The PDK used here is IHP SG13G2 with a modified .lib file: the timing, capacitance and power values were changed, while the .lef, .gds and wire RC files are unchanged. All results below are for the modified .lib, and differ from what the original PDK gives.

$ cat src/rtl/ul_frame_collector_if.sv
`default_nettype none
// ============================================================================
// Module      : ul_frame_collector_if
// Description : Bundle between the UART RX byte path, the uplink frame
//               collector and the uplink FEC engine.
//               Signals:
//                 enc_used    frame mode (0 = 64-bit cluster, 1 = 16-bit)
//                 rx_valid    RX byte valid
//                 rx_data     RX byte
//                 rx_ready    collector can accept a byte
//                 data_out    payload bytes d0..d6 (index 0 = first after SOF)
//                 enc_used_o  mode latched at SOF
//                 enc0_*      64-bit cluster start/parity, crc0_data CRC byte
//                 enc1_*      16-bit cluster start/parity, crc1_data CRC nibble
//                 crc0_done   64-bit cluster CRC done (from engine)
//                 crc1_done   16-bit cluster CRC done (from engine)
//                 frame_done  frame fully processed (pulse)
//                 frame_err   frame aborted by timeout (pulse)
//                 sof_drop    non-SOF byte discarded while hunting (pulse)
//               Modports: slave = collector side, master = RX/engine side.
// Revision    : 1.0 - initial release
// ============================================================================
interface ul_frame_collector_if;
  logic            enc_used;
  logic            rx_valid;
  logic [7:0]      rx_data;
  logic            rx_ready;
  logic [6:0][7:0] data_out;
  logic            enc_used_o;
  logic            enc0_start;
  logic [7:0]      enc0_row_p;
  logic [7:0]      enc0_col_p;
  logic [7:0]      crc0_data;
  logic            enc1_start;
  logic [3:0]      enc1_row_p;
  logic [3:0]      enc1_col_p;
  logic [3:0]      crc1_data;
  logic            crc0_done;
  logic            crc1_done;
  logic            frame_done;
  logic            frame_err;
  logic            sof_drop;

  modport slave (
    input  enc_used, rx_valid, rx_data, crc0_done, crc1_done,
    output rx_ready, data_out, enc_used_o,
    output enc0_start, enc0_row_p, enc0_col_p, crc0_data,
    output enc1_start, enc1_row_p, enc1_col_p, crc1_data,
    output frame_done, frame_err, sof_drop
  );

  modport master (
    output enc_used, rx_valid, rx_data, crc0_done, crc1_done,
    input  rx_ready, data_out, enc_used_o,
    input  enc0_start, enc0_row_p, enc0_col_p, crc0_data,
    input  enc1_start, enc1_row_p, enc1_col_p, crc1_data,
    input  frame_done, frame_err, sof_drop
  );
endinterface
`default_nettype wire

$ cat src/rtl/ul_frame_collector.sv
`default_nettype none
// ============================================================================
// Module      : ul_frame_collector
// Description : Uplink framing stage in front of the uplink FEC engine.
//               Hunts for SOF_BYTE, collects an 11-byte (64-bit cluster) or
//               6-byte (16-bit cluster) frame selected by enc_used, then
//               pulses the matching engine start and holds all outputs while
//               back-pressuring RX until the engine reports CRC done.
//               Ports:
//                 clk    system clock
//                 rst_n  asynchronous active-low reset
//                 bus    ul_frame_collector_if.slave (RX stream, engine
//                        payload/parity/CRC/start, done inputs, status pulses)
//               Optional feature macro: UL_FRAME_TIMEOUT_EN
//                 defined   -> inter-byte timeout aborts a stalled frame and
//                              pulses frame_err
//                 undefined -> no timeout logic, frame_err is always 0
// Revision    : 1.0 - initial release
// ============================================================================
module ul_frame_collector #(
  parameter logic [7:0] SOF_BYTE       = 8'hA5,
  parameter int         TIMEOUT_CYCLES = 1024,
  parameter int         TO_W           = $clog2(TIMEOUT_CYCLES)
) (
  input  wire logic           clk,
  input  wire logic           rst_n,
  ul_frame_collector_if.slave bus
);

  localparam logic [1:0] c_st_idle      = 2'd0;
  localparam logic [1:0] c_st_collect   = 2'd1;
  localparam logic [1:0] c_st_start     = 2'd2;
  localparam logic [1:0] c_st_wait_done = 2'd3;

  // Index of the final byte after SOF for each frame mode.
  localparam logic [3:0] c_last_idx_m0  = 4'd9;
  localparam logic [3:0] c_last_idx_m1  = 4'd4;

  logic [1:0]      r_state;
  logic            r_alive;
  logic [3:0]      r_idx;
  logic            r_enc_used;
  logic [6:0][7:0] r_data;
  logic [7:0]      r_crc0;
  logic [7:0]      r_row0;
  logic [7:0]      r_col0;
  logic [3:0]      r_crc1;
  logic [3:0]      r_row1;
  logic [3:0]      r_col1;
  logic            r_enc0_start;
  logic            r_enc1_start;
  logic            r_frame_done;
  logic            r_frame_err;
  logic            r_sof_drop;

  logic            w_rx_ready;
  logic            w_accept;
  logic            w_last;
  logic            w_done;
  logic            w_timeout;

  // r_alive keeps rx_ready low while reset is applied; it rises on the first
  // clock after release.
  assign w_rx_ready = r_alive & ((r_state == c_st_idle) | (r_state == c_st_collect));
  assign w_accept   = bus.rx_valid & w_rx_ready;
  assign w_last     = r_enc_used ? (r_idx == c_last_idx_m1) : (r_idx == c_last_idx_m0);
  // Only the done belonging to the latched mode ends the frame.
  assign w_done     = r_enc_used ? bus.crc1_done : bus.crc0_done;

`ifdef UL_FRAME_TIMEOUT_EN
  logic [TO_W-1:0] r_to_cnt;

  // Counts idle cycles inside COLLECT; any other state or an accept clears it,
  // so a fresh SOF always starts the window from zero.
  always_ff @(posedge clk or negedge rst_n) begin
    if (!rst_n) begin
      r_to_cnt <= '0;
    end else if ((r_state == c_st_collect) && !w_accept) begin
      r_to_cnt <= r_to_cnt + TO_W'(1);
    end else begin
      r_to_cnt <= '0;
    end
  end

  // An accept in the expiry cycle wins over the timeout.
  assign w_timeout = (r_state == c_st_collect) && !w_accept &&
                     (r_to_cnt == TO_W'(TIMEOUT_CYCLES - 1));
`else
  // Timeout parameters stay referenced so both builds share one interface.
  logic [TO_W-1:0] w_unused_to_limit;
  assign w_unused_to_limit = TO_W'(TIMEOUT_CYCLES - 1);
  assign w_timeout         = 1'b0;
`endif

  always_ff @(posedge clk or negedge rst_n) begin
    if (!rst_n) begin
      r_state      <= c_st_idle;
      r_alive      <= 1'b0;
      r_idx        <= '0;
      r_enc_used   <= 1'b0;
      r_data       <= '0;
      r_crc0       <= '0;
      r_row0       <= '0;
      r_col0       <= '0;
      r_crc1       <= '0;
      r_row1       <= '0;
      r_col1       <= '0;
      r_enc0_start <= 1'b0;
      r_enc1_start <= 1'b0;
      r_frame_done <= 1'b0;
      r_frame_err  <= 1'b0;
      r_sof_drop   <= 1'b0;
    end else begin
      r_alive      <= 1'b1;
      r_enc0_start <= 1'b0;
      r_enc1_start <= 1'b0;
      r_frame_done <= 1'b0;
      r_frame_err  <= 1'b0;
      r_sof_drop   <= 1'b0;

      case (r_state)
        c_st_idle: begin
          if (w_accept) begin
            if (bus.rx_data == SOF_BYTE) begin
              r_enc_used <= bus.enc_used;
              r_idx      <= '0;
              r_data     <= '0;
              r_crc0     <= '0;
              r_row0     <= '0;
              r_col0     <= '0;
              r_crc1     <= '0;
              r_row1     <= '0;
              r_col1     <= '0;
              r_state    <= c_st_collect;
            end else begin
              r_sof_drop <= 1'b1;
            end
          end
        end

        c_st_collect: begin
          if (w_accept) begin
            // Inside a frame every byte is positional; SOF_BYTE is plain data.
            if (!r_enc_used) begin
              case (r_idx)
                4'd7:    r_crc0 <= bus.rx_data;
                4'd8:    r_row0 <= bus.rx_data;
                4'd9:    r_col0 <= bus.rx_data;
                default: if (r_idx < 4'd7) r_data[r_idx[2:0]] <= bus.rx_data;
              endcase
            end else begin
              case (r_idx)
                4'd3: r_crc1 <= bus.rx_data[3:0];
                4'd4: begin
                  r_row1 <= bus.rx_data[3:0];
                  r_col1 <= bus.rx_data[7:4];
                end
                default: if (r_idx < 4'd3) r_data[r_idx[2:0]] <= bus.rx_data;
              endcase
            end
            r_idx <= r_idx + 4'd1;
            if (w_last) begin
              r_state      <= c_st_start;
              r_enc0_start <= ~r_enc_used;
              r_enc1_start <= r_enc_used;
            end
          end else if (w_timeout) begin
            // Partial contents are left in the output registers.
            r_state     <= c_st_idle;
            r_frame_err <= 1'b1;
          end
        end

        // A done arriving while the start pulse is still out is honoured.
        c_st_start: begin
          if (w_done) begin
            r_state      <= c_st_idle;
            r_frame_done <= 1'b1;
          end else begin
            r_state <= c_st_wait_done;
          end
        end

        c_st_wait_done: begin
          if (w_done) begin
            r_state      <= c_st_idle;
            r_frame_done <= 1'b1;
          end
        end

        default: r_state <= c_st_idle;
      endcase
    end
  end

  assign bus.rx_ready   = w_rx_ready;
  assign bus.data_out   = r_data;
  assign bus.enc_used_o = r_enc_used;
  assign bus.enc0_start = r_enc0_start;
  assign bus.enc0_row_p = r_row0;
  assign bus.enc0_col_p = r_col0;
  assign bus.crc0_data  = r_crc0;
  assign bus.enc1_start = r_enc1_start;
  assign bus.enc1_row_p = r_row1;
  assign bus.enc1_col_p = r_col1;
  assign bus.crc1_data  = r_crc1;
  assign bus.frame_done = r_frame_done;
  assign bus.frame_err  = r_frame_err;
  assign bus.sof_drop   = r_sof_drop;

endmodule
`default_nettype wire

$ cat src/flat_wrapper.sv
// flat-port wrapper written by rule: the top's interface ports become plain ports
module ul_frame_collector_flat 
#(
  parameter logic [7:0] SOF_BYTE       = 8'hA5,
  parameter int         TIMEOUT_CYCLES = 1024,
  parameter int         TO_W           = $clog2(TIMEOUT_CYCLES)
)
  (clk, rst_n, bus_enc_used, bus_rx_valid, bus_rx_data, bus_crc0_done, bus_crc1_done, bus_rx_ready, bus_data_out, bus_enc_used_o, bus_enc0_start, bus_enc0_row_p, bus_enc0_col_p, bus_crc0_data, bus_enc1_start, bus_enc1_row_p, bus_enc1_col_p, bus_crc1_data, bus_frame_done, bus_frame_err, bus_sof_drop);
  ul_frame_collector_if bus_i ();
  input  wire logic clk;
  input  wire logic rst_n;
  input wire logic [$bits(bus_i.enc_used)-1:0] bus_enc_used;
  input wire logic [$bits(bus_i.rx_valid)-1:0] bus_rx_valid;
  input wire logic [$bits(bus_i.rx_data)-1:0] bus_rx_data;
  input wire logic [$bits(bus_i.crc0_done)-1:0] bus_crc0_done;
  input wire logic [$bits(bus_i.crc1_done)-1:0] bus_crc1_done;
  output wire logic [$bits(bus_i.rx_ready)-1:0] bus_rx_ready;
  output wire logic [$bits(bus_i.data_out)-1:0] bus_data_out;
  output wire logic [$bits(bus_i.enc_used_o)-1:0] bus_enc_used_o;
  output wire logic [$bits(bus_i.enc0_start)-1:0] bus_enc0_start;
  output wire logic [$bits(bus_i.enc0_row_p)-1:0] bus_enc0_row_p;
  output wire logic [$bits(bus_i.enc0_col_p)-1:0] bus_enc0_col_p;
  output wire logic [$bits(bus_i.crc0_data)-1:0] bus_crc0_data;
  output wire logic [$bits(bus_i.enc1_start)-1:0] bus_enc1_start;
  output wire logic [$bits(bus_i.enc1_row_p)-1:0] bus_enc1_row_p;
  output wire logic [$bits(bus_i.enc1_col_p)-1:0] bus_enc1_col_p;
  output wire logic [$bits(bus_i.crc1_data)-1:0] bus_crc1_data;
  output wire logic [$bits(bus_i.frame_done)-1:0] bus_frame_done;
  output wire logic [$bits(bus_i.frame_err)-1:0] bus_frame_err;
  output wire logic [$bits(bus_i.sof_drop)-1:0] bus_sof_drop;
  assign bus_i.enc_used = bus_enc_used;
  assign bus_i.rx_valid = bus_rx_valid;
  assign bus_i.rx_data = bus_rx_data;
  assign bus_i.crc0_done = bus_crc0_done;
  assign bus_i.crc1_done = bus_crc1_done;
  assign bus_rx_ready = bus_i.rx_ready;
  assign bus_data_out = bus_i.data_out;
  assign bus_enc_used_o = bus_i.enc_used_o;
  assign bus_enc0_start = bus_i.enc0_start;
  assign bus_enc0_row_p = bus_i.enc0_row_p;
  assign bus_enc0_col_p = bus_i.enc0_col_p;
  assign bus_crc0_data = bus_i.crc0_data;
  assign bus_enc1_start = bus_i.enc1_start;
  assign bus_enc1_row_p = bus_i.enc1_row_p;
  assign bus_enc1_col_p = bus_i.enc1_col_p;
  assign bus_crc1_data = bus_i.crc1_data;
  assign bus_frame_done = bus_i.frame_done;
  assign bus_frame_err = bus_i.frame_err;
  assign bus_sof_drop = bus_i.sof_drop;
  ul_frame_collector #(.SOF_BYTE(SOF_BYTE), .TIMEOUT_CYCLES(TIMEOUT_CYCLES), .TO_W(TO_W)) u_core (.clk(clk), .rst_n(rst_n), .bus(bus_i));
endmodule
$ cat config.mk
export PLATFORM = ihp-sg13g2
export DESIGN_NAME = ul_frame_collector_flat
export DESIGN_NICKNAME = d
export VERILOG_FILES = /design/src/rtl/ul_frame_collector_if.sv /design/src/rtl/ul_frame_collector.sv /design/src/flat_wrapper.sv
export SDC_FILE = /design/constraint.sdc
export NUM_CORES = 1
export LEC_CHECK = 0
export ABC_CLOCK_PERIOD_IN_PS = 3350
export BUFFER_PORTS_ARGS = -buffer_cell sg13g2_buf_4
export CORE_MARGIN = 18
export CORE_UTILIZATION = 55
export DETAILED_ROUTE_END_ITERATION = 10
export LIB_FILES = /design/modified/sg13g2_stdcell_typ_1p20V_25C.lib
export PLACE_DENSITY = 0.92
export SETUP_SLACK_MARGIN = 0.2
export SYNTH_ARGS = -nofsm -noshare
export SYNTH_HDL_FRONTEND = slang
export SYNTH_SLANG_ARGS = --single-unit
$ cat constraint.sdc
create_clock -name clk -period 3.35 [get_ports clk]
set_input_delay 0.67 -clock clk [delete_from_list [all_inputs] [get_ports clk]]
set_output_delay 0.67 -clock clk [all_outputs]
set_load 0.1 [all_outputs]
$ cat ihp-sg13g2_excerpts/config.mk
# Some lines of ihp-sg13g2/config.mk
# The design's config.mk overrides what is set with ?=.
export DONT_USE_CELLS += \
sg13g2_lgcp_1 \
sg13g2_sighold \
sg13g2_slgcp_1 \
sg13g2_dfrbp_2
export IO_PLACER_V ?= Metal2
export IO_PLACER_H ?= Metal3
export CORE_MARGIN ?= 17.5
export PLACE_DENSITY ?= 0.65
export MIN_ROUTING_LAYER    ?= Metal2
export MAX_ROUTING_LAYER    ?= Metal5
$ cat ihp-sg13g2_excerpts/tech.lef
# Some lines of ihp-sg13g2/lef/sg13g2_tech.lef
LAYER Metal2
  TYPE ROUTING ;
  DIRECTION VERTICAL ;
  PITCH 0.48 ;
  WIDTH 0.20 ;
END Metal2
LAYER Metal3
  TYPE ROUTING ;
  DIRECTION HORIZONTAL ;
  PITCH 0.42 ;
  WIDTH 0.20 ;
END Metal3
LAYER Metal4
  TYPE ROUTING ;
  DIRECTION VERTICAL ;
  PITCH 0.48 ;
  WIDTH 0.20 ;
END Metal4
LAYER Metal5
  TYPE ROUTING ;
  DIRECTION HORIZONTAL ;
  PITCH 0.42 ;
  WIDTH 0.20 ;
END Metal5
# Some lines of ihp-sg13g2/lef/sg13g2_stdcell.lef
SITE CoreSite
  CLASS CORE ;
  SIZE 0.48 BY 3.78 ;
END CoreSite
$ cat ihp-sg13g2_excerpts/setRC.tcl
# Some lines of ihp-sg13g2/setRC.tcl
# kohm/um and pF/um, for estimates until the routed wires are extracted.
set_layer_rc -layer Metal2 -resistance 2.53519E-03 -capacitance 1.69121E-04
set_layer_rc -layer Metal3 -resistance 1.54329E-03 -capacitance 1.82832E-04
set_layer_rc -layer Metal4 -resistance 6.31424E-04 -capacitance 1.66454E-04
set_layer_rc -layer Metal5 -resistance 6.84051E-04 -capacitance 8.57431E-05
set_wire_rc -signal -resistance 2.07259E-03 -capacitance 1.73072E-04
set_wire_rc -clock -resistance 2.48603E-03 -capacitance 1.44812E-04
$ cat ihp-sg13g2_excerpts/modified/cells.lib
/* modified .lib (not the original values) */
/* Excerpt of the modified library that the flow read. Cells: for some kinds of gate, the type with
   the most total area after synthesis of the first run. It also covers part of the worst setup path
   after layout of the first run. Delay tables are given for some arcs of that path, cut to the rows
   and columns near its slews and loads. Where several tables fit an arc's edges, the slowest sets
   its delay; tables that set no delay on this path are left out. Further tables are examples, with
   their first few index points only. Everything else is left out. */
/* /design/modified/sg13g2_stdcell_typ_1p20V_25C.lib (modified) */
library (sg13g2_stdcell_typ_1p20V_25C) {
  delay_model : table_lookup;
  capacitive_load_unit (1,pf);
  leakage_power_unit : "1pW";
  time_unit : "1ns";
  voltage_unit : "1V";
  nom_voltage : 1.2;
  power_lut_template (POWER_7x7ds1) {
    variable_1 : input_transition_time;
    variable_2 : total_output_net_capacitance;
  }
  lu_table_template (TIMING_DELAY_7x7ds1) {
    variable_1 : input_net_transition;
    variable_2 : total_output_net_capacitance;
  }
  power_lut_template (passive_POWER_7x1ds1) {
    variable_1 : input_transition_time;
  }
  cell (sg13g2_a21o_1) {
    area : 12.7008;
    cell_leakage_power : 96.5606;
    pin (X) {
      direction : "output";
      function : "((A1*A2)+B1)";
    }
    pin (A1) {
      direction : "input";
      capacitance : 0.00317957;
      rise_capacitance : 0.00317068;
      fall_capacitance : 0.00318847;
    }
    pin (A2) {
      direction : "input";
      capacitance : 0.00328459;
      rise_capacitance : 0.00333613;
      fall_capacitance : 0.00323304;
    }
    pin (B1) {
      direction : "input";
      capacitance : 0.00307901;
      rise_capacitance : 0.00315427;
      fall_capacitance : 0.00300375;
    }
  }
  cell (sg13g2_a221oi_1) {
    area : 14.5152;
    pin (Y) {
      direction : "output";
      function : "!((A1*A2)+(B1*B2)+C1)";
      timing () {
        related_pin : "A2";
        timing_sense : negative_unate;
        timing_type : combinational;
        when : "(A1 * B1 * !B2 * !C1)";
        cell_rise (TIMING_DELAY_7x7ds1) {
          index_1 ("0.174, 0.3294, 0.6408");
          index_2 ("0.001, 0.0234, 0.039");
          values ( \
            "0.186395, 0.410544, 0.561966", \
            "0.22025, 0.457093, 0.610288", \
            "0.26557, 0.535289, 0.697237" \
          );
        }
      }
    }
    pin (A1) {
      direction : "input";
      capacitance : 0.00347086;
      rise_capacitance : 0.00344126;
      fall_capacitance : 0.00350046;
    }
    pin (A2) {
      direction : "input";
      capacitance : 0.00351289;
      rise_capacitance : 0.00356939;
      fall_capacitance : 0.0034564;
    }
    pin (B1) {
      direction : "input";
      capacitance : 0.0034217;
      rise_capacitance : 0.00341197;
      fall_capacitance : 0.00343143;
    }
    pin (B2) {
      direction : "input";
      capacitance : 0.00353409;
      rise_capacitance : 0.00360974;
      fall_capacitance : 0.00345845;
    }
    pin (C1) {
      direction : "input";
      capacitance : 0.0033414;
      rise_capacitance : 0.00343204;
      fall_capacitance : 0.00325076;
    }
  }
  cell (sg13g2_and2_1) {
    area : 9.072;
    cell_leakage_power : 144.491;
    pin (X) {
      direction : "output";
      function : "(A*B)";
      timing () {
        related_pin : "A";
        timing_sense : positive_unate;
        timing_type : combinational;
        cell_rise (TIMING_DELAY_7x7ds1) {
          index_1 ("0.0186, 0.0966");
          index_2 ("0.001, 0.0234, 0.039");
          values ( \
            "0.0948054, 0.193167, 0.255663", \
            "0.140837, 0.24059, 0.302977" \
          );
        }
      }
    }
    pin (A) {
      direction : "input";
      capacitance : 0.00264426;
      rise_capacitance : 0.00264614;
      fall_capacitance : 0.00264237;
    }
    pin (B) {
      direction : "input";
      capacitance : 0.00263756;
      rise_capacitance : 0.00269308;
      fall_capacitance : 0.00258205;
    }
  }
  cell (sg13g2_buf_1) {
    area : 7.2576;
    cell_leakage_power : 63.9839;
    pin (X) {
      direction : "output";
      function : "A";
      timing () {
        related_pin : "A";
        timing_sense : positive_unate;
        timing_type : combinational;
        cell_rise (TIMING_DELAY_7x7ds1) {
          index_1 ("0.0966, 0.174, 0.3294, 0.6408, 1.263");
          index_2 ("0.0234, 0.039, 0.0648");
          values ( \
            "0.18952, 0.244951, 0.336156", \
            "0.216889, 0.272216, 0.363574", \
            "0.257434, 0.312656, 0.403602", \
            "0.31624, 0.370989, 0.461819", \
            "0.400268, 0.454918, 0.545023" \
          );
        }
      }
    }
    pin (A) {
      direction : "input";
      capacitance : 0.00248973;
      rise_capacitance : 0.002522;
      fall_capacitance : 0.00245746;
    }
  }
  cell (sg13g2_buf_4) {
    area : 14.5152;
    pin (X) {
      direction : "output";
      function : "A";
      timing () {
        related_pin : "A";
        timing_sense : positive_unate;
        timing_type : combinational;
        cell_rise (TIMING_DELAY_7x7ds1) {
          index_1 ("0.0186, 0.0966");
          index_2 ("0.001, 0.0936");
          values ( \
            "0.0899956, 0.186019", \
            "0.142954, 0.24048" \
          );
        }
      }
    }
    pin (A) {
      direction : "input";
      capacitance : 0.00407237;
      rise_capacitance : 0.00424512;
      fall_capacitance : 0.00389962;
    }
  }
  cell (sg13g2_dfrbpq_1) {
    area : 48.9888;
    cell_leakage_power : 377.782;
    pin (Q) {
      direction : "output";
      function : "IQ";
      timing () {
        related_pin : "CLK";
        timing_sense : non_unate;
        timing_type : rising_edge;
        cell_rise (TIMING_DELAY_7x7ds1) {
          index_1 ("0.0186, 0.0966");
          index_2 ("0.001, 0.0234");
          values ( \
            "0.129739, 0.183891", \
            "0.160923, 0.215553" \
          );
        }
      }
    }
    pin (CLK) {
      direction : "input";
      capacitance : 0.00282507;
      rise_capacitance : 0.00302874;
      fall_capacitance : 0.00258746;
      internal_power () {
        rise_power (passive_POWER_7x1ds1) {
          index_1 ("0.0186, 0.0966, 0.174");
          values ( \
            "0.00927931, 0.00895482, 0.008977" \
          );
        }
      }
    }
    pin (D) {
      direction : "input";
      capacitance : 0.00144801;
      rise_capacitance : 0.00143772;
      fall_capacitance : 0.00145831;
    }
    pin (RESET_B) {
      direction : "input";
      capacitance : 0.00518839;
      rise_capacitance : 0.00519852;
      fall_capacitance : 0.00517995;
    }
    ff (IQ,IQN) {
      clear : "RESET_B'";
      clocked_on : "CLK";
      next_state : "D";
    }
  }
  cell (sg13g2_inv_1) {
    area : 5.4432;
    cell_leakage_power : 52.9227;
    pin (Y) {
      direction : "output";
      function : "!(A)";
      timing () {
        related_pin : "A";
        timing_sense : negative_unate;
        timing_type : combinational;
        cell_rise (TIMING_DELAY_7x7ds1) {
          index_1 ("0.0186, 0.0966");
          index_2 ("0.001, 0.0234, 0.039");
          values ( \
            "0.0277623, 0.114611, 0.172985", \
            "0.0537751, 0.171962, 0.232662" \
          );
        }
      }
    }
    pin (A) {
      direction : "input";
      capacitance : 0.00344094;
      rise_capacitance : 0.00350304;
      fall_capacitance : 0.00337885;
    }
  }
  cell (sg13g2_mux2_1) {
    area : 18.144;
    cell_leakage_power : 162.584;
    pin (X) {
      direction : "output";
      function : "(!S*A0)+(S*A1)";
      timing () {
        related_pin : "A0";
        timing_sense : positive_unate;
        timing_type : combinational;
        cell_rise (TIMING_DELAY_7x7ds1) {
          index_1 ("0.0186, 0.0966");
          index_2 ("0.001, 0.0234, 0.039");
          values ( \
            "0.103424, 0.195873, 0.253983", \
            "0.149915, 0.242799, 0.301036" \
          );
        }
      }
      internal_power () {
        related_pin : "S";
        rise_power (POWER_7x7ds1) {
          index_1 ("0.0186, 0.0966");
          index_2 ("0.001, 0.0234");
          values ( \
            "0.0103475, 0.0107814", \
            "0.0102434, 0.0106553" \
          );
        }
      }
    }
    pin (A0) {
      direction : "input";
      capacitance : 0.00278055;
      rise_capacitance : 0.00282301;
      fall_capacitance : 0.00273808;
    }
    pin (A1) {
      direction : "input";
      capacitance : 0.00288461;
      rise_capacitance : 0.0029269;
      fall_capacitance : 0.00284232;
    }
    pin (S) {
      direction : "input";
      capacitance : 0.00505031;
      rise_capacitance : 0.00509659;
      fall_capacitance : 0.00500403;
    }
  }
  cell (sg13g2_nand3_1) {
    area : 9.072;
    cell_leakage_power : 61.0294;
    pin (Y) {
      direction : "output";
      function : "!(A*B*C)";
      timing () {
        related_pin : "A";
        timing_sense : negative_unate;
        timing_type : combinational;
        cell_fall (TIMING_DELAY_7x7ds1) {
          index_1 ("0.174, 0.3294");
          index_2 ("0.001, 0.0234, 0.039");
          values ( \
            "0.0822079, 0.242236, 0.333863", \
            "0.10382, 0.298759, 0.399479" \
          );
        }
      }
    }
    pin (A) {
      direction : "input";
      capacitance : 0.00348452;
      rise_capacitance : 0.00352805;
      fall_capacitance : 0.003441;
    }
    pin (B) {
      direction : "input";
      capacitance : 0.00364148;
      rise_capacitance : 0.00376904;
      fall_capacitance : 0.00351392;
    }
    pin (C) {
      direction : "input";
      capacitance : 0.0036048;
      rise_capacitance : 0.0037513;
      fall_capacitance : 0.00345829;
    }
  }
  cell (sg13g2_nand4_1) {
    area : 10.8864;
    pin (Y) {
      direction : "output";
      function : "!(A*B*C*D)";
      timing () {
        related_pin : "D";
        timing_sense : negative_unate;
        timing_type : combinational;
        cell_fall (TIMING_DELAY_7x7ds1) {
          index_1 ("0.0186, 0.0966, 0.174");
          index_2 ("0.0234, 0.039");
          values ( \
            "0.250454, 0.368101", \
            "0.278386, 0.396379", \
            "0.300899, 0.419409" \
          );
        }
      }
    }
    pin (A) {
      direction : "input";
      capacitance : 0.00347395;
      rise_capacitance : 0.00351199;
      fall_capacitance : 0.00343589;
    }
    pin (B) {
      direction : "input";
      capacitance : 0.00364251;
      rise_capacitance : 0.00375945;
      fall_capacitance : 0.00352556;
    }
    pin (C) {
      direction : "input";
      capacitance : 0.00366517;
      rise_capacitance : 0.00379749;
      fall_capacitance : 0.00353286;
    }
    pin (D) {
      direction : "input";
      capacitance : 0.0036292;
      rise_capacitance : 0.00377674;
      fall_capacitance : 0.00348168;
    }
  }
  cell (sg13g2_nor2_1) {
    area : 7.2576;
    cell_leakage_power : 102.825;
    pin (Y) {
      direction : "output";
      function : "!(A+B)";
    }
    pin (A) {
      direction : "input";
      capacitance : 0.00331434;
      rise_capacitance : 0.00328328;
      fall_capacitance : 0.00334541;
    }
    pin (B) {
      direction : "input";
      capacitance : 0.00318178;
      rise_capacitance : 0.00326212;
      fall_capacitance : 0.00310142;
    }
  }
  cell (sg13g2_nor2b_1) {
    area : 9.072;
    pin (Y) {
      direction : "output";
      function : "!(A+!B_N)";
      timing () {
        related_pin : "B_N";
        timing_sense : positive_unate;
        timing_type : combinational;
        cell_rise (TIMING_DELAY_7x7ds1) {
          index_1 ("0.0186, 0.0966");
          index_2 ("0.001, 0.0234");
          values ( \
            "0.0697339, 0.197103", \
            "0.102266, 0.229875" \
          );
        }
      }
    }
    pin (A) {
      direction : "input";
      capacitance : 0.00318659;
      rise_capacitance : 0.00326714;
      fall_capacitance : 0.00310604;
    }
    pin (B_N) {
      direction : "input";
      capacitance : 0.00246986;
      rise_capacitance : 0.00250278;
      fall_capacitance : 0.00243696;
    }
  }
  cell (sg13g2_o21ai_1) {
    area : 9.072;
    cell_leakage_power : 79.7832;
    pin (Y) {
      direction : "output";
      function : "!((A1+A2)*B1)";
      timing () {
        related_pin : "B1";
        timing_sense : negative_unate;
        timing_type : combinational;
        when : "(!A1 * A2)";
        cell_rise (TIMING_DELAY_7x7ds1) {
          index_1 ("0.0966, 0.174");
          index_2 ("0.001, 0.0234, 0.039");
          values ( \
            "0.0649896, 0.191433, 0.260885", \
            "0.081266, 0.238485, 0.313626" \
          );
        }
      }
      internal_power () {
        related_pin : "B1";
        rise_power (POWER_7x7ds1) {
          index_1 ("0.0186, 0.0966");
          index_2 ("0.001, 0.0234");
          values ( \
            "0.001519, 0.00197964", \
            "0.00138144, 0.00176794" \
          );
        }
      }
    }
    pin (A1) {
      direction : "input";
      capacitance : 0.00418072;
      rise_capacitance : 0.00429558;
      fall_capacitance : 0.00406586;
    }
    pin (A2) {
      direction : "input";
      capacitance : 0.00414234;
      rise_capacitance : 0.00437415;
      fall_capacitance : 0.00391054;
    }
    pin (B1) {
      direction : "input";
      capacitance : 0.00397994;
      rise_capacitance : 0.00409153;
      fall_capacitance : 0.00386835;
    }
  }
  cell (sg13g2_or2_1) {
    area : 9.072;
    cell_leakage_power : 66.6391;
    pin (X) {
      direction : "output";
      function : "(A+B)";
      timing () {
        related_pin : "A";
        timing_sense : positive_unate;
        timing_type : combinational;
        cell_rise (TIMING_DELAY_7x7ds1) {
          index_1 ("0.0186, 0.0966");
          index_2 ("0.001, 0.0234");
          values ( \
            "0.0766587, 0.166384", \
            "0.127201, 0.217638" \
          );
        }
      }
    }
    pin (A) {
      direction : "input";
      capacitance : 0.00227125;
      rise_capacitance : 0.00226256;
      fall_capacitance : 0.00227993;
    }
    pin (B) {
      direction : "input";
      capacitance : 0.00211335;
      rise_capacitance : 0.00216104;
      fall_capacitance : 0.00206565;
    }
  }
  cell (sg13g2_tiehi) {
    area : 7.2576;
    cell_leakage_power : 56.3241;
    pin (L_HI) {
      direction : "output";
      function : "1";
    }
  }
  cell (sg13g2_xor2_1) {
    area : 14.5152;
    cell_leakage_power : 219.932;
    pin (X) {
      direction : "output";
      function : "(A^B)";
      timing () {
        related_pin : "A";
        timing_sense : non_unate;
        timing_type : combinational;
        cell_rise (TIMING_DELAY_7x7ds1) {
          index_1 ("0.0186, 0.0966");
          index_2 ("0.001, 0.0234");
          values ( \
            "0.0933747, 0.303161", \
            "0.13887, 0.35579" \
          );
        }
      }
    }
    pin (A) {
      direction : "input";
      capacitance : 0.00488348;
      rise_capacitance : 0.0049416;
      fall_capacitance : 0.00482535;
    }
    pin (B) {
      direction : "input";
      capacitance : 0.00436527;
      rise_capacitance : 0.00443425;
      fall_capacitance : 0.00429628;
    }
  }
}
The following results are with the modified .lib, not the original.
**Word level (Yosys, flattened, before mapping)**

Index checks and enable logic that the tools add are counted.

- Word-level logic and storage cells: 132
- Bits in registers: 104
- Bits of input ports: 14

- Reduce and logical (&&, ||, !) cells: 15
- Magnitude comparators: 4
- Bitwise logic cells: 4
- Multiplexer cells: 62
- Eq/ne operators: 25
- Add/sub/neg operators: 1

Operator list:

| kind | number |
|---|---|
| 56-bit two-way mux | 8 |
| 56-bit case mux with 2 select lines | 1 |
| 8-bit two-way mux | 12 |
| 56-bit bitwise mux | 1 |
| 4-bit two-way mux | 12 |
| 8-bit case mux with 2 select lines | 3 |
| 4-bit case mux with 2 select lines | 4 |
| 6-bit AND reduction | 5 |
| 8-bit demux with 3-bit select | 1 |
| 2-bit != test (second input constant) | 7 |
| 1-bit two-way mux | 13 |
| 2-bit two-way mux | 6 |
| 2-bit by 1-bit != test with 1-bit output (second input constant) | 5 |
| 4-bit by 3-bit equality test with 1-bit output (second input constant) | 2 |
| 4-bit equality test (second input constant) | 2 |
| 8-bit equality test (second input constant) | 1 |
| 2-bit case mux with 4 select lines | 1 |
| 8-bit AND reduction | 1 |
| 3-bit by 2-bit != test with 1-bit output (second input constant) | 2 |
| 3-bit != test (second input constant) | 2 |
| 5-bit AND reduction | 1 |
| 4-bit by 1-bit adder with 4-bit output (second input constant) | 1 |
| 2-bit equality test (second input constant) | 2 |
| 4-bit by 2-bit equality test with 1-bit output (second input constant) | 1 |
| other kinds (15) | 17 |

**Depth between registers and ports, before layout**

Gate-level depths: netlist of the first run.

- Depth in word-level cells: 10
- Gate-level depth with buffers: 8
- Mapped depth without buffers: 5

**Least setup slack after synthesis of the first run**

OpenSTA, ideal clock, no wires.

- Path kind: reg2reg
- From: register u_core.r_state[1]
- To: register u_core.r_col0[0], in the netlist u_core.bus.enc0_col_p[0]
- Arrival: 1847 ps
- Path slack: 1398 ps
- Stages on the path, launching flop included: 8
- Setup time: 106 ps
- Cells stage by stage: dfrbpq_1 -> nor2b_1 -> nand2_1 -> a21o_1 -> buf_4 -> a21o_1 -> buf_2 -> mux2_1

- Word-level cells in the longest chain between the ends: 6

RTL lines:

| item | line | text |
|---|---|---|
| start, declared | ul_frame_collector.sv:39 | `logic [1:0] r_state;` |
| start signal, assigned | ul_frame_collector.sv:97 | `r_state <= c_st_idle;` |
| start signal, assigned | ul_frame_collector.sv:134 | `r_state <= c_st_collect;` |
| start signal, assigned | ul_frame_collector.sv:163 | `r_state <= c_st_start;` |
| 2-bit by 1-bit equality test with 1-bit output or 2-bit logical NOT (tied branches) | ul_frame_collector.sv:64 | `assign w_rx_ready = r_alive & ((r_state == c_st_idle) \| (r_state == c_st_collect));` |
| 1-bit OR * | ul_frame_collector.sv:64 |  |
| 1-bit AND * | ul_frame_collector.sv:64 |  |
| via bus_rx_ready | flat_wrapper.sv:17 | `output wire logic [$bits(bus_i.rx_ready)-1:0] bus_rx_ready;` |
| 1-bit AND * | ul_frame_collector.sv:65 | `assign w_accept = bus.rx_valid & w_rx_ready;` |
| 2-bit by 1-bit != test with 1-bit output (no line) | n/a |  |
| 6-bit AND reduction (no line) * | n/a |  |
| end signal, assigned | ul_frame_collector.sv:148 | `4'd9: r_col0 <= bus.rx_data;` |
| end, declared | ul_frame_collector.sv:46 | `logic [7:0] r_col0;` |

The timed path passes the listed nets; every way through them passes the cells marked *.
A chain may end at the register's enable or synchronous reset.

**Worst setup path after layout of the first run**

- From: input port bus_rx_data[0]
- To: register u_core.r_data, in the netlist u_core.bus.data_out[3]

- Word-level cells in the longest chain between the ends: 3

RTL lines:

| item | line | text |
|---|---|---|
| start, declared | flat_wrapper.sv:14 | `input wire logic [$bits(bus_i.rx_data)-1:0] bus_rx_data;` |
| 8-bit equality test | ul_frame_collector.sv:124 | `if (bus.rx_data == SOF_BYTE) begin` |
| 2-bit != test (no line) | n/a |  |
| 8-bit AND reduction (no line) | n/a |  |
| end signal, assigned by index | ul_frame_collector.sv:149 | `default: if (r_idx < 4'd7) r_data[r_idx[2:0]] <= bus.rx_data;` |
| end signal, assigned by index | ul_frame_collector.sv:158 | `default: if (r_idx < 4'd3) r_data[r_idx[2:0]] <= bus.rx_data;` |
| end, declared | ul_frame_collector.sv:43 | `logic [6:0][7:0] r_data;` |

No other way between the ends.

**The excerpt's cells in the synthesized netlist of the first run**

Cells by type:

| cell type | number | area of all instances (um^2) |
|---|---|---|
| dfrbpq_1 | 104 | 5094.8 |
| mux2_1 | 34 | 616.9 |
| o21ai_1 | 60 | 544.3 |
| a21o_1 | 30 | 381.0 |
| inv_1 | 60 | 326.6 |
| nand3_1 | 30 | 272.2 |
| buf_1 | 18 | 130.6 |
| nand4_1 | 9 | 98.0 |
| nor2_1 | 13 | 94.3 |
| and2_1 | 10 | 90.7 |
| nor2b_1 | 7 | 63.5 |
| a221oi_1 | 2 | 29.0 |
| or2_1 | 3 | 27.2 |
| buf_4 | 1 | 14.5 |
| xor2_1 | 1 | 14.5 |
| tiehi | 1 | 7.3 |
| other types (13) | 60 | 567.9 |
| total | 443 | 8373.4 |

**Worst setup path after layout of the first run, arc by arc**

With extracted wires. A load is pins plus wire; the timer also models wire resistance, so a delay can differ from the table's value at that load.

- Path kind: in2reg
- Input arrival: 0.6700 ns

Arcs:

| cell type | arc | edges | wire delay to the input (ns) | input transition (ns) | load (pF) | cell delay (ns) | arrival at the output (ns) |
|---|---|---|---|---|---|---|---|
| buf_4 | A -> X | rise -> rise | 0.0001 | 0.0002 | 0.0296 | 0.1069 | 0.7770 |
| nor2b_1 | B_N -> Y | rise -> rise | 0.0006 | 0.0560 | 0.0044 | 0.1047 | 0.8822 |
| nand4_1 | D -> Y | rise -> fall | 0.0000 | 0.0568 | 0.0256 | 0.2807 | 1.1630 |
| a221oi_1 | A2 -> Y | fall -> rise | 0.0004 | 0.2906 | 0.0354 | 0.5626 | 1.7259 |
| buf_1 | A -> X | rise -> rise | 0.0006 | 0.5444 | 0.0311 | 0.3248 | 2.0513 |
| buf_1 | A -> X | rise -> rise | 0.0004 | 0.1720 | 0.0406 | 0.2770 | 2.3287 |
| nand3_1 | A -> Y | rise -> fall | 0.0003 | 0.2170 | 0.0090 | 0.1488 | 2.4778 |
| o21ai_1 | B1 -> Y | fall -> rise | 0.0001 | 0.1322 | 0.0043 | 0.0930 | 2.5710 |

- Arrival: 2.5711 ns
- Data required time: 3.6817 ns
- Path slack: 1.1106 ns

The following results are with the modified .lib, not the original.
==> results of run 1 <==
layout by cell type, fill, tap and decap left out, types with 2 or more instances in the layout:
master	netlist	routed
sg13g2_buf_4	1	112
sg13g2_dfrbpq_1	104	104
sg13g2_inv_1	60	60
sg13g2_o21ai_1	60	60
sg13g2_buf_1	18	36
sg13g2_mux2_1	34	34
sg13g2_nand3_1	30	30
sg13g2_a21o_1	30	30
sg13g2_nand2_1	16	16
sg13g2_buf_8	1	16
sg13g2_nor2_1	13	13
sg13g2_a21oi_1	11	11
sg13g2_and2_1	10	10
sg13g2_nand4_1	9	9
sg13g2_buf_2	12	9
sg13g2_nor2b_1	7	7
sg13g2_nand2b_1	6	6
sg13g2_nor3_1	4	4
sg13g2_nor2b_2	4	4
sg13g2_or2_1	3	3
sg13g2_a221oi_1	2	2
sequential cells by signal, summed over array words and instances, names as in the netlist, 4 cells and up:
signal / count
u_core.bus.enc1_col_p: 4
u_core.r_idx: 4
u_core.bus.crc0_data: 8
u_core.bus.data_out: 56
u_core.bus.enc0_col_p: 8
u_core.bus.crc1_data: 4
u_core.bus.enc1_row_p: 4
u_core.bus.enc0_row_p: 8
stage by stage:
stage          instances  cell area [um2]  util [%]
6_report             584            10400      70.3
5_1_grt              584            10400      70.3
4_1_cts              584            10400      70.3
3_5_place_dp         559             9980      67.1
3_3_place_gp         559             9980      67.1
2_1_floorplan        443             8370         -
kinds of logic after synthesis:
family          after synthesis
flops                       104
xor+xnor                      1
compound gates              104
mux                          34
other cells                   2
simple gates                106
buf+inv                      92
critical path: stages:
cell and delay, ns:
sg13g2_buf_4 0.11, sg13g2_nor2b_1 0.10, sg13g2_nand4_1 0.28, sg13g2_a221oi_1 0.56, sg13g2_buf_1 0.32, sg13g2_buf_1 0.28, sg13g2_nand3_1 0.15, sg13g2_o21ai_1 0.09
area by class of cell:
type / instances / area, um2 / area share [%]
timing repair buffer: 148 / 1880 / 18.0
tie: 2 / 14.5 / 0.139
sequential: 104 / 5090 / 48.8
multi-input combinational: 245 / 2660 / 25.5
inverter: 60 / 327 / 3.13
clock buffer: 25 / 464 / 4.45
metal layers:
| layer | share of wire (%) | vias to the layer above |
|---|---|---|
| Metal5 | 0.29 | - |
| Metal1 | - | 1835 |
| Metal3 | 40 | 134 |
| Metal2 | 55 | 1730 |
| Metal4 | 4.6 | 6 |
power by group:
group / switching (mW) / total (mW) / internal (mW)
Combinational: 2.12 / 2.84 / 0.719
Clock: 0.306 / 0.675 / 0.369
Sequential: 0.209 / 2.16 / 1.95
worst min-delay path by stage:
stage / from / end / slack, ns / cells after the start
after floorplan: u_core.r_state[1] / u_core.bus.frame_done / 0.27 / 2
after global placement: u_core.bus.crc1_data[1] / u_core.bus.crc1_data[1] / 0.27 / 2
after detailed placement: u_core.bus.crc1_data[2] / u_core.bus.crc1_data[2] / 0.29 / 2
after CTS: u_core.bus.crc1_data[2] / u_core.bus.crc1_data[2] / 0.30 / 2
after global routing: u_core.bus.crc1_data[3] / u_core.bus.crc1_data[3] / 0.33 / 2
final: u_core.r_state[1] / u_core.bus.frame_done / 0.31 / 2
==> load_flow_metrics.sql, run 1 <==
INSERT INTO impl_metrics (metric_group, metric, value, unit) VALUES
('yosys', 'netlist_top_cells_count', 'sg13g2_dfrbpq_1 (104), sg13g2_inv_1 (60), sg13g2_o21ai_1 (60)', ''),
('yosys', 'post_synth_top_area_share', '60.8', '%'),
('sta', 'fin_hold_ws', '0.307', 'ns'),
('critical_path', 'r2r_start', 'u_core.bus.enc_used_o', ''),
('route', 'detailroute.wirelength.metal4', '824', 'um'),
('sta', 'fin_worst_skew', '0.00430', 'ns'),
('critical_path', 'timing.critical_path.to_type', 'register', ''),
('cells_and_area', 'drive_above_1_share', '24.3', '%'),
('placement', 'routabilityCongestion', '0.509', ''),
('sta', 'fin_ws', '1.11', 'ns'),
('clocking', 'cts_setup_buffers', '0', ''),
('clocking', 'cts_made_buffers', '17', ''),
('sta', 'pins_over_their_fanout_limit', '1', ''),
('grt', 'antenna_found_initial', '0', ''),
('pwr', 'post-layout-total-power', '5.68', 'mW'),
('grt', 'global_route_wire_length_before_repair', '28000', 'um'),
('status', 'failed_checks', 'max-fanout violations', ''),
('yosys', 'compound_gate_fraction_of_synth_area', '12.7', '%'),
('sta', 'timing.final.crit_share', '66.8', '%'),
('die', 'design.core.area', '0.0149', 'mm2'),
('clocking', 'h-tree-depth', '4', ''),
('yosys', 'synthesis.instances', '443', ''),
('cells_and_area', 'syn_to_final_growth', '24.7', '%'),
('hold_path', 'holdCritPathClass', 'register to register', ''),
('sta', 'slew-limit-headroom', '76.8', '%'),
('route', 'route.vias.total', '3705', ''),
('status', 'run_status', 'finished, violations left', ''),
('critical_path', 'cp_data_arrival_time', '2.57', 'ns'),
('grt', 'grt_use_total', '9.62', '%'),
('route', 'firstDrtPassIters', '4', ''),
('clocking', 'postCtsHoldBufs', '0', ''),
('critical_path', 'setup.worst_path.start', 'bus_rx_data[0]', ''),
('route', 'dr.first_iter.drc_count', '259', ''),
('route', 'drt-vias-per-instance', '6.34', ''),
('critical_path', 'wp_data_required', '3.68', 'ns'),
('die', 'dieWidth', '159', 'um'),
('yosys', 'synth_ff_type', 'sg13g2_dfrbpq_1', ''),
('critical_path', 'r2r_slack', '1.34', 'ns'),
('yosys', 'synth_comb_area_leader', 'compound AO/OA/AOI/OAI gates', ''),
('clocking', 'post_cts.resized_instances', '0', ''),
('sta', 'max_freq', '447', 'MHz'),
('pwr', 'power.static_leakage', '310', 'nW'),
('placement', 'portBuffers', '111', ''),
('grt', 'grt_pass1_vias', '3843', ''),
('sta', 'timing.final.setup_violations', '0', ''),
('clocking', 'clk_pin_slew', '0.05', 'ns'),
('critical_path', 'criticalPathCategory', 'input pin to register', ''),
('grt', 'globalRoute.busiestLayer', 'Metal2', ''),
('route', 'detail_route.drc_violations', '0', ''),
('grt', 'groute.layer.metal2.usage', '26.5', '%'),
('sta', 'period_needed', '2.24', 'ns'),
('grt', 'grt_start_max_net_pins', '17', ''),
('yosys', 'synthXorXnorAreaFrac', '0.173', '%'),
('clocking', 'tritoncts_num_sinks', '104', ''),
('clocking', 'worst_skew_pair.late_latency', '0.45', 'ns'),
('placement', 'dp.final_hpwl', '13600', 'um'),
('sta', 'worst_pin_slew', '0.582', 'ns'),
('yosys', 'synthTopCellsByArea', 'sg13g2_dfrbpq_1 (61%), sg13g2_mux2_1 (7.4%), sg13g2_o21ai_1 (6.5%)', ''),
('cells_and_area', 'insertedDiodeCount', '0', ''),
('grt', 'grt_use_metal3', '13.2', '%'),
('route', 'detail_route.wl_per_cell', '30.5', 'um'),
('die', 'initial_core_utilization', '56.3', '%'),
('yosys', 'yosys-mux-area-fraction', '7.37', '%'),
('critical_path', 'timing.rr.end', 'u_core.bus.data_out[3]', ''),
('yosys', 'ys_types', '29', ''),
('yosys', 'ys_warn_count', '1', ''),
('yosys', 'ys_seq_elements', '104', ''),
('sta', 'final.setup.tns', '0', 'ns'),
('grt', 'grt.overflow.total', '0', ''),
('sta', 'rsz0062_at_grt', 'false', ''),
('route', 'totalWireLength', '17800', 'um');
Power figures use the tool's default switching activity.
==> run 2: changes to the inputs <==
--- a/config.mk
+++ b/config.mk
@@ -5,13 +5,14 @@
 export SDC_FILE = /design/constraint.sdc
 export NUM_CORES = 1
 export LEC_CHECK = 0
-export ABC_CLOCK_PERIOD_IN_PS = 3350
+export ABC_AREA = 1
+export ABC_CLOCK_PERIOD_IN_PS = 1930
 export BUFFER_PORTS_ARGS = -buffer_cell sg13g2_buf_4
 export CORE_MARGIN = 18
-export CORE_UTILIZATION = 55
+export CORE_UTILIZATION = 50
 export DETAILED_ROUTE_END_ITERATION = 10
 export LIB_FILES = /design/modified/sg13g2_stdcell_typ_1p20V_25C.lib
-export PLACE_DENSITY = 0.92
+export PLACE_DENSITY = 0.87
 export SETUP_SLACK_MARGIN = 0.2
 export SYNTH_ARGS = -nofsm -noshare
 export SYNTH_HDL_FRONTEND = slang
==> constraint.sdc (replaced) <==
create_clock -name clk -period 1.93 [get_ports clk]
set_input_delay 0.386 -clock clk [delete_from_list [all_inputs] [get_ports clk]]
set_output_delay 0.386 -clock clk [all_outputs]
set_load 0.1 [all_outputs]
The following results are with the modified .lib, not the original.
==> run 2 against run 1 <==
Effect of this change:
- the run still ends with max-fanout violations unresolved
- total power is 49% higher
- clock power is 78% higher
- die area is 17% higher
- via count increased by 19%
- first-iteration DRC count is 0.39% lower
- combinational power is 36% higher
- clock-buffer cell count unchanged
- utilization is 8.1 points lower
- worst hold slack worse by 0.19 ns
- critical path type is now register to register
- largest cell class unchanged
- highest routed layer is now Metal4
==> load_flow_metrics.sql, run 2 <==
INSERT INTO impl_metrics (metric_group, metric, value, unit) VALUES
('run', 'cap_violations', '0', ''),
('yosys', 'syn_avg_cell_area', '16.9', 'um2'),
('die', 'io_pins', '113', ''),
('cells_and_area', 'syn_to_final_growth', '20.6', '%'),
('grt', 'grtUsagemetal4', '0.138', '%'),
('cells_and_area', 'count_of_fill_cells_added_during_filler_insertion', '889', ''),
('sta', 'period_needed', '1.60', 'ns'),
('cells_and_area', 'layout.core_utilization', '62.2', '%'),
('yosys', 'yosys-mux-area-fraction', '0', '%'),
('hold_path', 'holdCritPathClass', 'input pin to register', ''),
('sta', 'fin_worst_skew', '0.00930', 'ns'),
('yosys', 'ys_types', '27', ''),
('pwr', 'power.static_leakage', '445', 'nW'),
('route', 'route.antenna.remaining_nets', '0', ''),
('sta', 'final.setup.tns', '0', 'ns'),
('yosys', 'syn_area', '0.00926', 'mm2'),
('route', 'drt-vias-per-instance', '6.12', ''),
('clocking', 'cts_tree', 'done', ''),
('critical_path', 'critical_path_peak_fanout', '8', ''),
('critical_path', 'cp_data_arrival_time', '1.97', 'ns'),
('cells_and_area', 'finalInstanceArea', '0.0112', 'mm2'),
('route', 'firstDrtPassIters', '4', ''),
('critical_path', 'wp_data_required', '2.30', 'ns'),
('route', 'route.vias.total', '4414', ''),
('pwr', 'power.density_cell_area', '756', 'mW/mm2'),
('pwr', 'pwr-share-comb', '45.6', '%'),
('yosys', 'post_synth_top_area_share', '55.0', '%'),
('critical_path', 'startpoint_types', 'register', ''),
('grt', 'antenna_found_initial', '0', ''),
('clocking', 'cts_made_buffers', '17', ''),
('yosys', 'mappedNetlistNets', '562', ''),
('sta', 'rsz0062_at_grt', 'false', ''),
('route', 'dr.first_iter.drc_count', '258', ''),
('clocking', 'tritoncts_num_sinks', '104', ''),
('grt', 'global_route_wire_length_before_repair', '30400', 'um'),
('die', 'die-height', '172', 'um'),
('critical_path', 'worst-path-stages', '10', ''),
('yosys', 'netlist_top_cells_count', 'sg13g2_nand2_1 (205), sg13g2_dfrbpq_1 (104), sg13g2_nand4_1 (56)', ''),
('sta', 'timing.final.crit_share', '82.8', '%'),
('die', 'rows', '35', ''),
('pwr', 'power.share.switching', '45.0', '%'),
('cells_and_area', 'largest_register_ffs', '56', ''),
('cells_and_area', 'finalNetCount', '729', ''),
('yosys', 'synthXorXnorAreaFrac', '0', '%'),
('yosys', 'compound_gate_fraction_of_synth_area', '0.842', '%'),
('clocking', 'postCtsHoldBufs', '0', ''),
('grt', 'grt_pass1_vias', '4360', ''),
('grt', 'grt_start_max_net_pins', '17', ''),
('sta', 'max_freq', '626', 'MHz'),
('route', 'totalWireLength', '19900', 'um'),
('sta', 'final_max_tran_viols', '0', ''),
('yosys', 'synthTopCellsByArea', 'sg13g2_dfrbpq_1 (55%), sg13g2_nand2_1 (16%), sg13g2_nand4_1 (6.6%)', ''),
('yosys', 'synth_comb_area_leader', 'simple AND/OR/NAND/NOR gates', ''),
('die', 'dieWidth', '172', 'um'),
('grt', 'globalRoute.busiestLayer', 'Metal2', ''),
('grt', 'grt_use_total', '9.09', '%'),
('die', 'design.core.area', '0.0180', 'mm2'),
('clocking', 'clock_path_buffers', '2', ''),
('route', 'detail_route.drc_violations', '0', ''),
('status', 'run_status', 'finished, violations left', ''),
('critical_path', 'chain_of_cells_forming_the_critical_path', 'inv_2 > nor2_1 > buf_1 > nand2_1 > nand2_1 > nand2_2 > buf_1 > buf_1 > nand4_1 > nand2_1', ''),
('grt', 'groute.layer.metal2.usage', '24.1', '%'),
('cells_and_area', 'final_common_cell', 'sg13g2_nand2_1', ''),
('critical_path', 'crit_family', 'buffers and inverters', ''),
('placement', 'routabilityCongestion', '0.520', ''),
('cells_and_area', 'insertedDiodeCount', '0', ''),
('sta', 'finalHoldViolations', '0', ''),
('grt', 'grt_use_metal3', '13.4', '%'),
('route', 'detail_route.wl_per_cell', '27.6', 'um'),
('yosys', 'synth.largest_area_cell', 'sg13g2_dfrbpq_1', ''),
('cells_and_area', 'mostFrequentLayoutCells', 'sg13g2_nand2_1 (205), sg13g2_buf_4 (116), sg13g2_dfrbpq_1 (104)', ''),
('clocking', 'cts-root-buf', 'sg13g2_buf_4', ''),
('yosys', 'synthesis.instances', '548', ''),
('clocking', 'worst_skew_pair.late_latency', '0.47', 'ns'),
('placement', 'dp.final_hpwl', '15200', 'um'),
('sta', 'slew-limit-headroom', '84.2', '%'),
('yosys', 'synth_sequential_area_ratio', '55.0', '%'),
('critical_path', 'timing.critical_path.to_type', 'register', ''),
('placement', 'portBuffers', '111', ''),
('yosys', 'synth.most_common_cell', 'sg13g2_nand2_1', ''),
('yosys', 'ys_warn_count', '1', ''),
('yosys', 'ys_seq_elements', '104', ''),
('placement', 'placed_area', '0.0106', 'mm2'),
('sta', 'pins_over_their_fanout_limit', '1', ''),
('critical_path', 'buf_inv_on_cp', '4', ''),
('yosys', 'synth-simple-area-share', '33.3', '%'),
('clocking', 'h-tree-depth', '4', ''),
('sta', 'timing.final.setup_violations', '0', ''),
('die', 'floorplan.die_area', '0.0296', 'mm2'),
('hold_path', 'timing.hold.worst_path_depth', '3', ''),
('critical_path', 'depth_of_the_most_critical_reg_to_reg_path', '10', ''),
('sta', 'worst_pin_slew', '0.396', 'ns'),
('pwr', 'post-layout-total-power', '8.45', 'mW'),
('status', 'failed_checks', 'max-fanout violations', ''),
('pwr', 'p_switching', '3.80', 'mW'),
('critical_path', 'critPathMaxStageDelay', '0.27', 'ns'),
('pwr', 'cell_internal_pwr', '4.65', 'mW'),
('pwr', 'seq_power_share', '40.3', '%'),
('clocking', 'clk_pin_slew', '0.05', 'ns'),
('die', 'initial_core_utilization', '51.5', '%'),
('grt', 'grt.overflow.total', '0', ''),
('pwr', 'vdd_ir_drop_max', '13.8', 'mV'),
('pwr', 'pwr-share-clk', '14.2', '%'),
('die', 'tap_cells', '0', ''),
('cells_and_area', 'drive_above_1_share', '25.2', '%'),
('critical_path', 'criticalPathCategory', 'register to register', ''),
('critical_path', 'crit_slowest_cell', 'sg13g2_buf_1', ''),
('yosys', 'synth_ff_type', 'sg13g2_dfrbpq_1', '');
## run 2: cell count changes after synthesis, moves of 9 or more
cell             previous run  this run
sg13g2_buf_1               18         1
sg13g2_inv_1               60        16
sg13g2_buf_8                1        24
sg13g2_mux2_1              34         0
sg13g2_nand2b_1             6        19
sg13g2_nand2_2              0        16
sg13g2_nand3_1             30        46
sg13g2_a21oi_1             11         2
sg13g2_nand4_1              9        56
sg13g2_and2_1              10         0
sg13g2_a21o_1              30         0
sg13g2_nand2_1             16       205
sg13g2_o21ai_1             60         5
## run 2: power by group through the flow
stage / combinational, mW / sequential (mW) / clock (mW)
3_5_place_dp: 3.80 / 3.44 / 0
2_1_floorplan: 1.44 / 5.05 / 0
4_1_cts: 3.82 / 3.40 / 1.21
5_1_grt: 4.06 / 3.44 / 1.29
6_report: 3.85 / 3.40 / 1.20
3_3_place_gp: 3.73 / 3.43 / 0
## run 2: cell families after synthesis
logic type	count (synthesis)
flip-flops	104
other	2
AO/OA/AOI/OAI	8
AND/OR/NAND/NOR	367
buffers and inverters	67
## run 2: final timing paths
kind                                         startpoint                      end  slack (ns)
worst max-delay path                  u_core.r_state[0]  u_core.bus.data_out[25]        0.33
worst min-delay path                       bus_enc_used    u_core.bus.enc_used_o        0.12
worst max register to register        u_core.r_state[0]  u_core.bus.data_out[25]        0.33
worst min register to register  u_core.bus.data_out[22]  u_core.bus.data_out[22]        0.26
max in group asynchronous                         rst_n  u_core.bus.data_out[35]        1.14
min in group asynchronous                         rst_n  u_core.bus.data_out[51]        0.14
## run 2: metrics by stage
stage	hold WS, ns	cells	worst slack [ns]
2_1_floorplan	0.266	548	0.580
3_3_place_gp	0.244	690	0.249
3_5_place_dp	0.247	690	0.126
4_1_cts	0.0988	715	0.312
5_1_grt	0.0741	721	0.192
6_report	0.116	721	0.331
## run 2: repair_timing
item | CTS | global route
setup buffers | 0 | 6
gates resized for setup | 0 | 3
setup endpoints to repair | 0 | 19
## run 2: tightest hold or removal path: stages
cell	delay [ns]
sg13g2_buf_4	0.07
sg13g2_nor2_1	0.06
sg13g2_a21oi_1	0.04
## run 2: routing by layer
layer   wire (um)  share of wire, %
Metal4        889               4.5
Metal5          0                 0
Metal3       8300                42
Metal2      10700                54
## run 2: final cells by class
| cell class | instances | area, um2 | area share (%) |
|---|---|---|---|
| clock buffers | 25 | 464 | 4.16 |
| multi-input cells | 375 | 3160 | 28.3 |
| inverters | 24 | 149 | 1.33 |
| repair buffers | 191 | 2280 | 20.4 |
| flip-flops and latches | 104 | 5090 | 45.6 |
| tie cells | 2 | 14.5 | 0.130 |
==> run 3: changes to the inputs <==
--- a/config.mk
+++ b/config.mk
@@ -5,14 +5,14 @@
 export SDC_FILE = /design/constraint.sdc
 export NUM_CORES = 1
 export LEC_CHECK = 0
-export ABC_AREA = 1
-export ABC_CLOCK_PERIOD_IN_PS = 1930
+export ABC_AREA = 0
+export ABC_CLOCK_PERIOD_IN_PS = 1700
 export BUFFER_PORTS_ARGS = -buffer_cell sg13g2_buf_4
 export CORE_MARGIN = 18
-export CORE_UTILIZATION = 50
+export CORE_UTILIZATION = 54
 export DETAILED_ROUTE_END_ITERATION = 10
 export LIB_FILES = /design/modified/sg13g2_stdcell_typ_1p20V_25C.lib
-export PLACE_DENSITY = 0.87
+export PLACE_DENSITY = 0.91
 export SETUP_SLACK_MARGIN = 0.2
 export SYNTH_ARGS = -nofsm -noshare
 export SYNTH_HDL_FRONTEND = slang
==> constraint.sdc (replaced) <==
create_clock -name clk -period 1.7 [get_ports clk]
set_input_delay 0.34 -clock clk [delete_from_list [all_inputs] [get_ports clk]]
set_output_delay 0.34 -clock clk [all_outputs]
set_load 0.1 [all_outputs]
The following results are with the modified .lib, not the original.
==> run 3 against run 2 <==
Effect of this change:
- the run still ends with max-fanout violations unresolved
- first-iteration DRC count rose by 21%
- wire length shrank 0.80%
- sequential cell count is the same
- via count is 8.4% lower
==> load_flow_metrics.sql, run 3 (synthesis results as in run 1) <==
INSERT INTO impl_metrics (metric_group, metric, value, unit) VALUES
('placement', 'routabilityCongestion', '0.540', ''),
('sta', 'timing.final.setup_violations', '0', ''),
('critical_path', 'criticalPathCategory', 'register to register', ''),
('grt', 'grt_start_max_net_pins', '17', ''),
('critical_path', 'cp_data_arrival_time', '1.93', 'ns'),
('die', 'die-height', '161', 'um'),
('die', 'io_pins', '113', ''),
('grt', 'grt_pass1_vias', '3942', ''),
('clocking', 'tritoncts_num_sinks', '104', ''),
('critical_path', 'r2r_start', 'u_core.bus.enc_used_o', ''),
('sta', 'worst_pin_slew', '0.370', 'ns'),
('route', 'drt-vias-per-instance', '6.52', ''),
('die', 'initial_core_utilization', '55.9', '%'),
('cells_and_area', 'post_layout_nonfiller_instances', '620', ''),
('route', 'dr.first_iter.drc_count', '313', ''),
('grt', 'grt.overflow.total', '0', ''),
('sta', 'timing.final.crit_share', '92.7', '%'),
('run', 'cap_violations', '0', ''),
('route', 'totalWireLength', '19700', 'um'),
('placement', 'portBuffers', '111', ''),
('critical_path', 'crit_slowest_cell', 'sg13g2_a221oi_1', ''),
('sta', 'finalHoldViolations', '0', ''),
('critical_path', 'startpoint_types', 'register', ''),
('grt', 'antenna_found_initial', '0', ''),
('critical_path', 'timing.critical_path.to_type', 'register', ''),
('clocking', 'postCtsHoldBufs', '0', ''),
('route', 'wl_metal2', '10900', 'um'),
('cells_and_area', 'final_common_cell', 'sg13g2_buf_4', ''),
('sta', 'max_freq', '634', 'MHz'),
('sta', 'final.setup.tns', '0', 'ns'),
('cells_and_area', 'finalNetCount', '628', ''),
('clocking', 'clock_path_buffers', '2', ''),
('pwr', 'power.density_cell_area', '1040', 'mW/mm2'),
('pwr', 'vdd_ir_drop_max', '12.1', 'mV'),
('critical_path', 'chain_of_cells_forming_the_critical_path', 'nor2_2 > o21ai_1 > a221oi_1 > buf_2 > buf_8 > nor2b_2 > o21ai_1', ''),
('cells_and_area', 'mostFrequentLayoutCells', 'sg13g2_buf_4 (114), sg13g2_dfrbpq_1 (100), sg13g2_o21ai_1 (60)', ''),
('clocking', 'clk_pin_slew', '0.05', 'ns'),
('route', 'firstDrtPassIters', '5', ''),
('placement', 'place_inst', '587', ''),
('critical_path', 'critPathMaxStageDelay', '0.25', 'ns'),
('sta', 'final_max_tran_viols', '0', ''),
('critical_path', 'critical_path_peak_fanout', '8', ''),
('die', 'dieWidth', '161', 'um'),
('pwr', 'power.static_leakage', '301', 'nW'),
('clocking', 'cts_tree', 'done', ''),
('route', 'detailroute.wirelength.metal4', '1020', 'um'),
('sta', 'slew-limit-headroom', '85.3', '%'),
('hold_path', 'holdCritPathClass', 'input pin to asynchronous set/reset pin', ''),
('die', 'tap_cells', '0', ''),
('status', 'run_status', 'finished, violations left', ''),
('die', 'rows', '32', ''),
('route', 'highest_layer', 'Metal5', ''),
('cells_and_area', 'count_of_fill_cells_added_during_filler_insertion', '562', ''),
('grt', 'global_route_wire_length_before_repair', '29600', 'um'),
('route', 'dr_wl_metal3', '7770', 'um'),
('sta', 'fin_hold_ws', '0.106', 'ns'),
('critical_path', 'critPathMostFrequentCell', 'sg13g2_o21ai_1', ''),
('sta', 'fin_worst_skew', '0.00650', 'ns'),
('clocking', 'h-tree-depth', '4', ''),
('cells_and_area', 'drive_above_1_share', '29.4', '%'),
('route', 'detail_route.wl_per_cell', '31.8', 'um'),
('clocking', 'cts-root-buf', 'sg13g2_buf_4', ''),
('sta', 'rsz0062_at_grt', 'true', ''),
('die', 'floorplan.die_area', '0.0258', 'mm2'),
('critical_path', 'buf_inv_on_cp', '2', ''),
('cells_and_area', 'largest_register_ffs', '56', ''),
('route', 'route.antenna.remaining_nets', '0', ''),
('placement', 'dp.final_hpwl', '14900', 'um'),
('pwr', 'post-layout-total-power', '11.5', 'mW'),
('grt', 'grt_use_total', '10.3', '%'),
('route', 'route.vias.total', '4044', ''),
('clocking', 'cts_made_buffers', '17', ''),
('critical_path', 'crit_family', 'compound AO/OA/AOI/OAI gates', ''),
('die', 'design.core.area', '0.0150', 'mm2'),
('critical_path', 'setup.worst_path.start', 'u_core.bus.enc_used_o', ''),
('status', 'failed_checks', 'max-fanout violations', ''),
('route', 'detail_route.drc_violations', '0', ''),
('clocking', 'worst_skew_pair.late_latency', '0.47', 'ns'),
('cells_and_area', 'insertedDiodeCount', '0', ''),
('sta', 'pins_over_their_fanout_limit', '1', ''),
('sta', 'period_needed', '1.58', 'ns'),
('critical_path', 'wp_data_required', '2.05', 'ns'),
('cells_and_area', 'syn_to_final_growth', '31.2', '%');
==> run 3: timing repair <==
item / CTS / global route
endpoints found under the hold margin: 0 / 0
setup buffers: 0 / 8
gates resized for setup: 6 / 12
setup endpoints to repair: 55 / 66
pin swaps: 4 / 10
==> run 3: area by class of cell <==
type	instances	area (um2)	area share (%)
tie cells	2	14.5	0.132
multi-input cells	245	2700	24.6
flip-flops and latches	104	5100	46.4
inverters	60	330	3.01
clock buffers	25	464	4.23
repair buffers	184	2370	21.6
==> run 3: path summary, 6_finish.rpt <==
check,to,depth (start not counted),slack [ns]
max,u_core.bus.data_out[7],7,0.12
min,u_core.bus.data_out[41],1,0.11
max reg2reg,u_core.bus.data_out[7],7,0.12
min reg2reg,u_core.bus.crc1_data[3],2,0.29
max in group asynchronous,u_core.bus.crc0_data[6],3,0.99
min in group clk,u_core.bus.enc_used_o,2,0.12
==> run 3: per-layer routing <==
| metal | GRT usage, % | vias up |
|---|---|---|
| Metal1 | - | 1905 |
| Metal2 | 28.6 | 1931 |
| Metal3 | 14.1 | 203 |
| Metal4 | 0.159 | 5 |
| Metal5 | 0 | - |
==> run 3: per-stage QoR <==
stage	instance area (um2)	util [%]	setup slack, ns
final	11000	73.3	0.124
after global routing	11000	73.3	0.0137
after CTS	10900	72.7	0.181
after detailed placement	10400	69.4	-0.125
after global placement	10400	69.4	-0.0374
after floorplan	8390	-	0.169
==> run 3: report_power, final <==
part	switching, mW	internal [mW]
Combinational	4.28	1.55
Sequential	0.456	3.85
Clock	0.610	0.730
